<file path="config.mk">
export PLATFORM = ihp-sg13g2
export DESIGN_NAME = rom_read_sequencer
export DESIGN_NICKNAME = d
export VERILOG_FILES = /design/src/rtl/rom_read_sequencer.sv
export SDC_FILE = /design/constraint.sdc
export NUM_CORES = 1
export LEC_CHECK = 0
export BUFFER_PORTS_ARGS = -buffer_cell sg13g2_buf_1
export CAP_MARGIN = 20
export CORE_MARGIN = 25
export CORE_UTILIZATION = 47
export CTS_BUF_LIST = sg13g2_buf_8
export DETAILED_ROUTE_END_ITERATION = 16
export PLACE_DENSITY = 0.76
export SYNTH_ARGS = -nofsm -noshare
export SYNTH_HDL_FRONTEND = slang
export SYNTH_SLANG_ARGS = --single-unit
</file>
<file path="constraint.sdc">
create_clock -name clk -period 1.8 [get_ports clk]
set_input_delay 0.36 -clock clk [delete_from_list [all_inputs] [get_ports clk]]
set_output_delay 0.36 -clock clk [all_outputs]
set_load 0.01 [all_outputs]
</file>
<file path="src/rtl/rom_read_sequencer.sv">
// Parallel ROM dump sequencer: sweeps addresses 0..end_addr and hands each word off over valid/ready.
// Optional ROM_READ_CHECKSUM_EN adds a 16-bit running sum of accepted words on `checksum`.
module rom_read_sequencer #(
    parameter int ADDR_WIDTH      = 16,
    parameter int DATA_WIDTH      = 8,
    parameter int ACCESS_CYCLES   = 10,
    parameter int RECOVERY_CYCLES = 2
) (
    input  logic                  clk,
    input  logic                  reset,
    input  logic                  start,
    input  logic [ADDR_WIDTH-1:0] end_addr,
    output logic [ADDR_WIDTH-1:0] rom_addr,
    output logic                  rom_ce_n,
    output logic                  rom_oe_n,
    input  logic [DATA_WIDTH-1:0] rom_data,
    output logic [DATA_WIDTH-1:0] data_out,
    output logic [ADDR_WIDTH-1:0] data_addr,
    output logic                  data_valid,
    input  logic                  data_ready,
    output logic                  busy,
    output logic                  done
`ifdef ROM_READ_CHECKSUM_EN
    ,
    output logic [15:0]           checksum
`endif
);

    localparam int CNT_MAX = (ACCESS_CYCLES > RECOVERY_CYCLES) ? ACCESS_CYCLES : RECOVERY_CYCLES;
    localparam int CNT_W   = $clog2(CNT_MAX + 1);
    localparam logic [CNT_W-1:0] ACC_LAST = CNT_W'(ACCESS_CYCLES - 1);
    localparam logic [CNT_W-1:0] REC_LAST = CNT_W'(RECOVERY_CYCLES - 1);

    typedef enum logic [2:0] {
        IDLE,
        SETUP,
        ACCESS,
        HANDOFF,
        RECOVER,
        DONE
    } state_t;

    state_t                state;
    logic [CNT_W-1:0]      cnt;
    logic [ADDR_WIDTH-1:0] end_latched;

    always_ff @(posedge clk) begin
        if (reset) begin
            state       <= IDLE;
            cnt         <= '0;
            end_latched <= '0;
            rom_addr    <= '0;
            rom_ce_n    <= 1'b1;
            rom_oe_n    <= 1'b1;
            data_out    <= '0;
            data_addr   <= '0;
            data_valid  <= 1'b0;
            busy        <= 1'b0;
            done        <= 1'b0;
`ifdef ROM_READ_CHECKSUM_EN
            checksum    <= '0;
`endif
        end else begin
            case (state)
                IDLE: begin
                    done <= 1'b0;
                    if (start) begin
                        end_latched <= end_addr;
                        rom_addr    <= '0;
                        busy        <= 1'b1;
                        rom_ce_n    <= 1'b0;
                        cnt         <= '0;
                        state       <= SETUP;
`ifdef ROM_READ_CHECKSUM_EN
                        checksum    <= '0;
`endif
                    end
                end
                SETUP: begin
                    rom_oe_n <= 1'b0;
                    cnt      <= '0;
                    state    <= ACCESS;
                end
                ACCESS: begin
                    // Sample on the edge that closes the final access cycle, releasing the bus at once
                    if (cnt == ACC_LAST) begin
                        data_out   <= rom_data;
                        data_addr  <= rom_addr;
                        data_valid <= 1'b1;
                        rom_ce_n   <= 1'b1;
                        rom_oe_n   <= 1'b1;
                        cnt        <= '0;
                        state      <= HANDOFF;
                    end else begin
                        cnt <= cnt + 1'b1;
                    end
                end
                HANDOFF: begin
                    if (data_ready) begin
                        data_valid <= 1'b0;
                        cnt        <= '0;
                        state      <= RECOVER;
`ifdef ROM_READ_CHECKSUM_EN
                        checksum   <= checksum + 16'(data_out);
`endif
                    end
                end
                RECOVER: begin
                    if (cnt == REC_LAST) begin
                        cnt <= '0;
                        // Compare before incrementing so end_addr=all-ones never wraps
                        if (rom_addr == end_latched) begin
                            done  <= 1'b1;
                            state <= DONE;
                        end else begin
                            rom_addr <= rom_addr + 1'b1;
                            rom_ce_n <= 1'b0;
                            state    <= SETUP;
                        end
                    end else begin
                        cnt <= cnt + 1'b1;
                    end
                end
                DONE: begin
                    done  <= 1'b0;
                    busy  <= 1'b0;
                    cnt   <= '0;
                    state <= IDLE;
                end
                default: state <= IDLE;
            endcase
        end
    end

endmodule

</file>
==> results of run 1 <==
flip-flops by register name (all words and copies together) (netlist names):
register     flops
data_out         8
cnt              4
rom_ce_n         1
data_valid       1
busy             1
rom_addr        16
rom_oe_n         1
done             1
end_latched     16
data_addr       16
state            3
final timing paths:
check / startpoint / to / slack (ns) / cells after the start
hold reg to reg: data_out[0] / data_out[0] / 0.29 / 2
hold / removal: data_out[0] / data_out[0] / 0.29 / 2
setup reg to reg: state[1] / rom_addr[4] / 0.30 / 7
setup / recovery: state[1] / rom_addr[4] / 0.30 / 7
kinds of logic (layout without fill, tap and decap cells):
logic type / after synthesis / after routing / share of synthesized area [%]
simple gates: 172 / 172 / 22.87
compound gates: 91 / 91 / 14.39
flops: 68 / 68 / 52.43
buf+inv: 41 / 153 / 4.597
xor+xnor: 22 / 22 / 5.026
mux: 2 / 2 / 0.5711
other cells: 1 / 68 / 0.1142
metrics by stage:
stage          instance area [um2]  util, %  hold slack (ns)
2_1_floorplan                 6840        -           0.2855
3_3_place_gp                  7415    56.53           0.2835
3_5_place_dp                  7415    56.53           0.2876
4_1_cts                       7882    60.08           0.2863
5_1_grt                       7882    60.08           0.2836
6_report                      7882    60.08           0.2915
cells in the mapped netlist:
master	instances	area share, %
xor2_1	1	0.23
nand2_1	91	10
and3_1	1	0.20
a22oi_1	3	0.51
nor2_2	1	0.17
or3_1	3	0.60
mux2_1	2	0.57
a21oi_1	57	8.1
nor3_2	1	0.26
buf_8	1	0.37
or2_1	1	0.14
nand3b_1	1	0.20
nor2b_1	6	0.86
nor3_1	10	1.4
nand2_2	1	0.17
nand2b_1	4	0.57
nand4_1	10	1.7
nand2b_2	1	0.23
xnor2_1	21	4.8
buf_2	6	0.86
nor4_2	1	0.34
nor2_1	17	1.9
a21o_1	11	2.2
dfrbpq_1	68	52
a221oi_1	8	1.8
nor4_1	1	0.17
buf_1	16	1.8
o21ai_1	12	1.7
and2_1	6	0.86
inv_1	18	1.5
and4_1	3	0.69
or4_1	1	0.23
nand3_1	12	1.7
tiehi	1	0.11
layer usage:
layer	up-vias	GRT usage, %
Metal1	1679	-
Metal2	1408	15.70
Metal3	67	10.79
Metal4	0	0.3661
Metal5	-	0
final cells by class:
cell class              instances  area [um2]
inverters                      18       97.98
fillers                       733        5236
flip-flops and latches         68        3331
clock inverters                12       65.32
clock buffers                  17       401.0
repair buffers                106       769.3
tie cells                      68       493.5
multi-input cells             287        2723
report_power, final:
part           switching [mW]  internal (mW)
logic                   0.445          0.265
clock network           0.442          0.706
registers              0.0820           2.25
total                   0.969           3.22
critical path: stages (launching register included):
cell and delay, ns:
dfrbpq_1 0.20, buf_1 0.14, or3_1 0.17, or2_1 0.17
buf_1 0.15, a22oi_1 0.29, nand3_1 0.16, a21oi_1 0.10
==> metrics, run 1 <==
number of antenna violations at the first check in global routing 0; TritonCTS clock tree built; worst path setup slack after routing 0.2991 ns; skew final 0.005211 ns; highest layer used for signal routing Metal4; cell total after placement 547; total of hold buffers inserted after clock tree synthesis 0; count of placed standard cells in the final layout, fillers left out 576; Vias/cell 5.476; total global routing overflow 0; number of buffers added on ports 72; synthesized flop and latch total 68; fraction of final layout cells sized beyond drive strength 1 3.819%; top library cells by usage in the layout, fill and taps aside buf_1 (106), nand2_1 (91), dfrbpq_1 (68), tiehi (68), a21oi_1 (57); total setup violations reported at the end of the flow 0; root buffer selected by CTS buf_8; synth warn 1; post-route ant nets 0; total chip power 4.187 mW; clock sink total 68; initial core utilization 48.44%; H-tree lvl count 4; post-CTS setup buffer count 0; detailed-route wire length 12860 um; insertion delay to the later sink of the worst-skew pair 0.23 ns; Worst EP required 1.90 ns; setup slack at placement 0.3073 ns; combined area of all synthesized cells 6354 um2; number of DRC violations after detailed routing 0; total number of vias 3154; crit path max fanout 8; GR Util All Layers 6.573%; half-perimeter wire length after placement 10310 um; VDD IR-drop max 9721 uV; area grow syn2layout 24.04%; clock period minus worst slack 1.501 ns; detailed router's first-iteration violation count 188; num rows 30; Mapped Avg Cell Area 16.01 um2; Worst setup SP type flip-flop; RSZ-0062 raised after global routing false; Horiz. Die Dim 166.3 um; arrival time of data at the critical path endpoint 1.60 ns; core region area 13120 um2; cell area power density 531.2 nW/um2; placer's final routability congestion estimate 0.5358; upper clock frequency limit 666.3 MHz; first drt pass iteration count 4; post-DR wirelength/cell 22.33 um; number of library cell types mapped by synthesis 34; sequential element share of the synthesized area 52.43%; Rel. slew slack 87.07%; Metal3 wire length 5917 um; vias in the first global route 3343; slew at the pin closest to its max-slew limit 0.3243 ns; Max Root-Sink Buffers 2; failing checks fanout limit; area of the die 27650 um2; outcome finished, violations left; well tap count 0; DR WL Metal4 423 um; Metal2 layer wirelength in the final routing 6523 um; max-fanout violation count 1; Top Ports 73; number of buffers created by CTS 17; summed negative setup slack over all endpoints 0 ns; pin count of the biggest net entering global routing 17; max-cap violation count 0; clock slew at reported path FFs 0.03 ns; global-route wire length before repair 20970 um; Post-layout nets 594; kind of end point of the critical path flip-flop; Leakage Power 353.4 nW; number of hold violations in the final report 0; post-synthesis instance total 397; class of the worst hold path reg -> reg; type of the worst setup path reg -> reg; final worst path period share 83.38%; post-cts repair resize count 0; final antenna diode count 0; Die Span Y 166.3 um; Slew Limit Fails 0; commonest non-fill, non-tap cell in the layout buf_1
(Power assumes the default switching activity.)
==> run 2, diff against run 1 <==
--- a/config.mk
+++ b/config.mk
@@ -11,7 +11,7 @@
 export CORE_UTILIZATION = 47
 export CTS_BUF_LIST = sg13g2_buf_8
 export DETAILED_ROUTE_END_ITERATION = 16
-export PLACE_DENSITY = 0.76
+export PLACE_DENSITY = 0.78
 export SYNTH_ARGS = -nofsm -noshare
 export SYNTH_HDL_FRONTEND = slang
 export SYNTH_SLANG_ARGS = --single-unit
==> constraint.sdc (replaced) <==
create_clock -name clk -period 1.3 [get_ports clk]
set_input_delay 0.26 -clock clk [delete_from_list [all_inputs] [get_ports clk]]
set_output_delay 0.26 -clock clk [all_outputs]
set_load 0.01 [all_outputs]
==> metrics, run 2 (same netlist as run 1, synthesis figures left out) <==
vias in the first global route 3299 (was 3343); initial core utilization 48.44% (unchanged); clock period minus worst slack 1.327 ns (was 1.501 ns); root buffer selected by CTS buf_8 (unchanged); total number of vias 3389 (was 3154); Top Ports 73 (unchanged); maximum single-stage delay on the critical path 0.24 ns (was 0.29 ns); class of the worst hold path in -> reg (was reg -> reg); highest-delay cell along the critical path nor4_2 (was a22oi_1); final std cell area, no fill 8372 um2 (was 7882 um2); TritonCTS clock tree built (unchanged); detailed-route wire length 13640 um (was 12860 um); H-tree lvl count 4 (unchanged); crit path max fanout 7 (was 8); total of hold buffers inserted after clock tree synthesis 0 (unchanged); RSZ-0062 raised after global routing true (was false); VDD IR-drop max 13670 uV (was 9721 uV); summed negative setup slack over all endpoints -0.1092 ns (was 0 ns); first drt pass iteration count 4 (unchanged); Horiz. Die Dim 166.3 um (unchanged); dominant delay contributor by cell family on the critical path simple AND/OR/NAND/NOR gates (unchanged); origin of the critical flop-to-flop path rom_addr[2] (was state[1]); Die Span Y 166.3 um (unchanged); Metal2 layer wirelength in the final routing 7074 um (was 6523 um); hold_sp end_addr[7] (was data_out[0]); worst path setup slack after routing -0.02655 ns (was 0.2991 ns); post-route ant nets 0 (unchanged); arrival time of data at the critical path endpoint 1.43 ns (was 1.60 ns); worst hold slack 0.1985 ns (was 0.2915 ns); insertion delay to the later sink of the worst-skew pair 0.23 ns (about the same); number of antenna violations at the first check in global routing 0 (unchanged); slew at the pin closest to its max-slew limit 0.2574 ns (was 0.3243 ns); DR WL Metal4 550 um (was 423 um); number of buffers created by CTS 17 (unchanged); cell area after placement 7697 um2 (was 7415 um2); total global routing overflow 0 (unchanged); detailed router's first-iteration violation count 285 (was 188); kind of end point of the critical path flip-flop (unchanged); GR Util All Layers 6.643% (was 6.573%); final antenna diode count 0 (unchanged); half-perimeter wire length after placement 10830 um (was 10310 um); clock slew at reported path FFs 0.03 ns (about the same); final worst path period share 102.0% (was 83.38%); post-DR wirelength/cell 21.89 um (was 22.33 um); type of the worst setup path reg -> reg (unchanged); placer's final routability congestion estimate 0.5068 (was 0.5358); Max Root-Sink Buffers 2 (unchanged); upper clock frequency limit 753.8 MHz (was 666.3 MHz); buffer and inverter count on the worst path 1 (was 2); cells along the critical path xnor2_1, nand4_1, nor4_2, a221oi_1, buf_8, a21o_1, a21oi_2 (was buf_1, or3_1, or2_1, buf_1, a22oi_1, nand3_1, a21oi_1); Post-layout nets 641 (was 594); number of hold violations in the final report 0 (unchanged); Vias/cell 5.440 (was 5.476); global-route wire length before repair 21250 um (was 20970 um); Worst EP required 1.40 ns (was 1.90 ns); well tap count 0 (unchanged); clock sink total 68 (unchanged); num rows 30 (unchanged); skew final 0.002569 ns (was 0.005211 ns); Metal3 wire length 6015 um (was 5917 um); max-cap violation count 0 (unchanged); Slew Limit Fails 0 (unchanged); total setup violations reported at the end of the flow 5 (was 0); area of the die 27650 um2 (unchanged); Rel. slew slack 89.74% (was 87.07%); commonest non-fill, non-tap cell in the layout buf_1 (unchanged); core region area 13120 um2 (unchanged); cell area power density 710.7 nW/um2 (was 531.2 nW/um2); number of buffers added on ports 72 (unchanged); worst setup path startpoint rom_addr[2] (was state[1]); pin count of the biggest net entering global routing 17 (unchanged); area grow syn2layout 31.75% (was 24.04%); fraction of final layout cells sized beyond drive strength 1 9.149% (was 3.819%); Worst setup SP type flip-flop (unchanged); number of DRC violations after detailed routing 0 (unchanged); top library cells by usage in the layout, fill and taps aside buf_1 (138), nand2_1 (90), tiehi (68) (was buf_1 (106), nand2_1 (91), dfrbpq_1 (68), tiehi (68), a21oi_1 (57)); total chip power 5.950 mW (was 4.187 mW); Leakage Power 337.8 nW (was 353.4 nW); Largest regs data_addr: 16 flops, end_latched: 16 flops, rom_addr: 16 flops (unchanged); failing checks fanout limit, setup timing (was fanout limit); max-fanout violation count 1 (unchanged); outcome finished, violations left (unchanged)
[run 2: changes by cell type in the layout (fill, tap and decap cells not counted), sizes merged]
| cell | delta |
|---|---|
| buf | +47 |
[run 2: final cells by class]
cell class | count | area [um2]
flip-flops and latches | 68 | 3351
repair buffers | 153 | 1192
clock inverters | 12 | 65.32
clock buffers | 17 | 401.0
inverters | 18 | 97.98
fillers | 676 | 4746
tie cells | 68 | 493.5
multi-input cells | 287 | 2771
[run 2: worst paths after layout]
kind               endpoint  slack (ns)  cells past startpoint
min          end_latched[7]        0.20                      3
max reg2reg    rom_addr[15]       -0.03                      7
min reg2reg   data_addr[11]        0.30                      2
max            rom_addr[15]       -0.03                      7
[run 2: where the power goes]
group,switching [mW],internal (mW)
clock,0.593,0.977
sequential,0.102,3.12
combinational,0.685,0.472
[run 2: repair_timing]
action	in CTS	in global routing
endpoints found under the setup margin	7	49
pin swaps	7	21
gates resized for setup	4	21
setup buffers	2	15
[run 2: metal layers]
metal / share of wire, % / global-route usage [%] / vias to the layer above
Metal4: 4.0 / 0 / 0
Metal3: 44 / 10.02 / 99
Metal1: - / - / 1778
Metal5: 0 / 0 / -
Metal2: 52 / 17.37 / 1512
[run 2: per-stage QoR]
stage               utilization (%)  setup WS (ns)  cells
finish                        63.82       -0.02655    623
global route                  63.82        -0.1287    623
CTS                           62.41       0.001402    609
detailed placement            58.67       -0.02619    578
global placement              58.67        0.01394    578
floorplan                         -        0.01673    464
[run 2: tightest hold or removal path: cells and delay by family]
kind            cells  cell delay (ns)
buf+inv             1             0.05
compound gates      1             0.05
simple gates        1             0.03
==> run 3, diff against run 2 <==
--- a/config.mk
+++ b/config.mk
@@ -7,6 +7,7 @@
 export LEC_CHECK = 0
 export BUFFER_PORTS_ARGS = -buffer_cell sg13g2_buf_1
 export CAP_MARGIN = 20
+export CORE_ASPECT_RATIO = 2
 export CORE_MARGIN = 25
 export CORE_UTILIZATION = 47
 export CTS_BUF_LIST = sg13g2_buf_8
==> metrics, run 3 (same netlist as run 1, synthesis figures left out) <==
Post-layout nets 651 (was 641); total of hold buffers inserted after clock tree synthesis 0 (unchanged); total setup violations reported at the end of the flow 15 (was 5); root buffer selected by CTS buf_8 (unchanged); commonest non-fill, non-tap cell in the layout buf_1 (unchanged); number of hold violations in the final report 0 (unchanged); number of antenna violations at the first check in global routing 0 (unchanged); upper clock frequency limit 700.0 MHz (was 753.8 MHz); grt Metal4 use 0.7718% (was 0%); Worst setup SP type flip-flop (unchanged); R2R setup slack -0.13 ns (was -0.03 ns); fraction of final layout cells sized beyond drive strength 1 10.90% (was 9.149%); most heavily used metal layer in global routing Metal2 (unchanged); Leakage Power 333.5 nW (was 337.8 nW); setup slack at placement -0.2004 ns (was -0.02619 ns); total global routing overflow 0 (unchanged); skew final 0.002910 ns (was 0.002569 ns); pin count of the biggest net entering global routing 17 (unchanged); global-route wire length before repair 22930 um (was 21250 um); outcome finished, violations left (unchanged); class of the worst hold path in -> reg (unchanged); area of the die 28350 um2 (was 27650 um2); well tap count 0 (unchanged); GR Util All Layers 7.435% (was 6.643%); max-cap violation count 0 (unchanged); failing checks fanout limit, setup timing (unchanged); H-tree lvl count 4 (unchanged); half-perimeter wire length after placement 12330 um (was 10830 um); RSZ-0062 raised after global routing true (unchanged); number of buffers added on ports 72 (unchanged); VDD IR-drop max 8122 uV (was 13670 uV); num rows 43 (was 30); Top Ports 73 (unchanged); initial core utilization 47.91% (was 48.44%); number of buffers created by CTS 17 (unchanged); final worst path period share 109.9% (was 102.0%); core region area 13260 um2 (was 13120 um2); arrival time of data at the critical path endpoint 1.52 ns (was 1.43 ns); type of the worst setup path reg -> reg (unchanged); total number of vias 3550 (was 3389); Rel. slew slack 88.08% (was 89.74%); Max Root-Sink Buffers 2 (unchanged); final core area utilization 64.04% (was 63.82%); clock period minus worst slack 1.429 ns (was 1.327 ns); Metal2 track demand over resource 21.94% (was 17.37%); Largest regs data_addr: 16 flops, end_latched: 16 flops, rom_addr: 16 flops (unchanged); vias in the first global route 3334 (was 3299); max-fanout violation count 1 (unchanged); slew at the pin closest to its max-slew limit 0.2990 ns (was 0.2574 ns); number of DRC violations after detailed routing 0 (unchanged); TritonCTS clock tree built (unchanged); area grow syn2layout 33.67% (was 31.75%); crit path max fanout 4 (was 7); Horiz. Die Dim 132.2 um (was 166.3 um); detailed router's first-iteration violation count 243 (was 285); Slew Limit Fails 0 (unchanged); total chip power 6.049 mW (was 5.950 mW); Die Span Y 214.4 um (was 166.3 um); cell area power density 712.2 nW/um2 (was 710.7 nW/um2); kind of end point of the critical path flip-flop (unchanged); clock sink total 68 (unchanged); GR Layer Usage Metal3 8.798% (was 10.02%); insertion delay to the later sink of the worst-skew pair 0.22 ns (was 0.23 ns); clock slew at reported path FFs 0.03 ns (about the same); final antenna diode count 0 (unchanged); number of fill cells in the layout 714 (was 676); post-DR wirelength/cell 24.05 um (was 21.89 um); worst path setup slack after routing -0.1286 ns (was -0.02655 ns); detailed-route wire length 15230 um (was 13640 um); post-route ant nets 0 (unchanged); Worst EP required 1.39 ns (was 1.40 ns); placer's final routability congestion estimate 0.5386 (was 0.5068); first drt pass iteration count 4 (unchanged); top library cells by usage in the layout, fill and taps aside buf_1 (140), nand2_1 (89), tiehi (68) (was buf_1 (138), nand2_1 (90), tiehi (68)); Vias/cell 5.608 (was 5.440)
-- run 3: worst max-delay path: stages (launching register included) --
cell	delay, ns
dfrbpq_2	0.20
xnor2_1	0.09
buf_2	0.12
nand4_1	0.19
nor4_2	0.21
buf_2	0.14
a221oi_1	0.08
buf_1	0.10
xnor2_1	0.09
nor2_1	0.07
-- run 3: metrics by stage --
stage	instance area [um2]	hold slack [ns]	setup TNS (ns)	instances
floorplan	6840	0.2855	0	464
global placement	7795	0.2839	-1.675	589
detailed placement	7795	0.2889	-2.190	589
CTS	8328	0.1778	-0.2149	623
global route	8493	0.1737	-2.426	633
finish	8493	0.1973	-1.196	633
-- run 3: report_power, final --
part           internal, mW  switching, mW
registers              3.12          0.116
clock network         0.977          0.598
logic                 0.502          0.736
total                  4.60           1.45
-- run 3: path summary, 6_finish.rpt --
path,startpoint,to,cells past startpoint
min,end_addr[6],end_latched[6],3
min reg2reg,data_out[4],data_out[4],2
max reg2reg,rom_addr[1],rom_addr[2],9
max,rom_addr[1],rom_addr[2],9
-- run 3: routing by layer --
| metal | wire (um) | vias up |
|---|---|---|
| Metal2 | 8565 | 1571 |
| Metal1 | - | 1796 |
| Metal5 | 44 | - |
| Metal3 | 5140 | 178 |
| Metal4 | 1474 | 5 |
-- run 3: area by class of cell --
type	instances	area, um2	share of cell area, %
tie	68	493.5	5.811
inverter	18	97.98	1.154
clock inverter	12	65.32	0.7691
multi-input combinational	287	2800	32.96
timing repair buffer	163	1286	15.15
sequential	68	3349	39.44
clock buffer	17	401.0	4.721
-- run 3: timing repair --
action | in CTS | in global routing
setup buffers | 5 | 10
gates resized for setup | 7 | 26
setup endpoints to repair | 19 | 48
pin swaps | 10 | 20
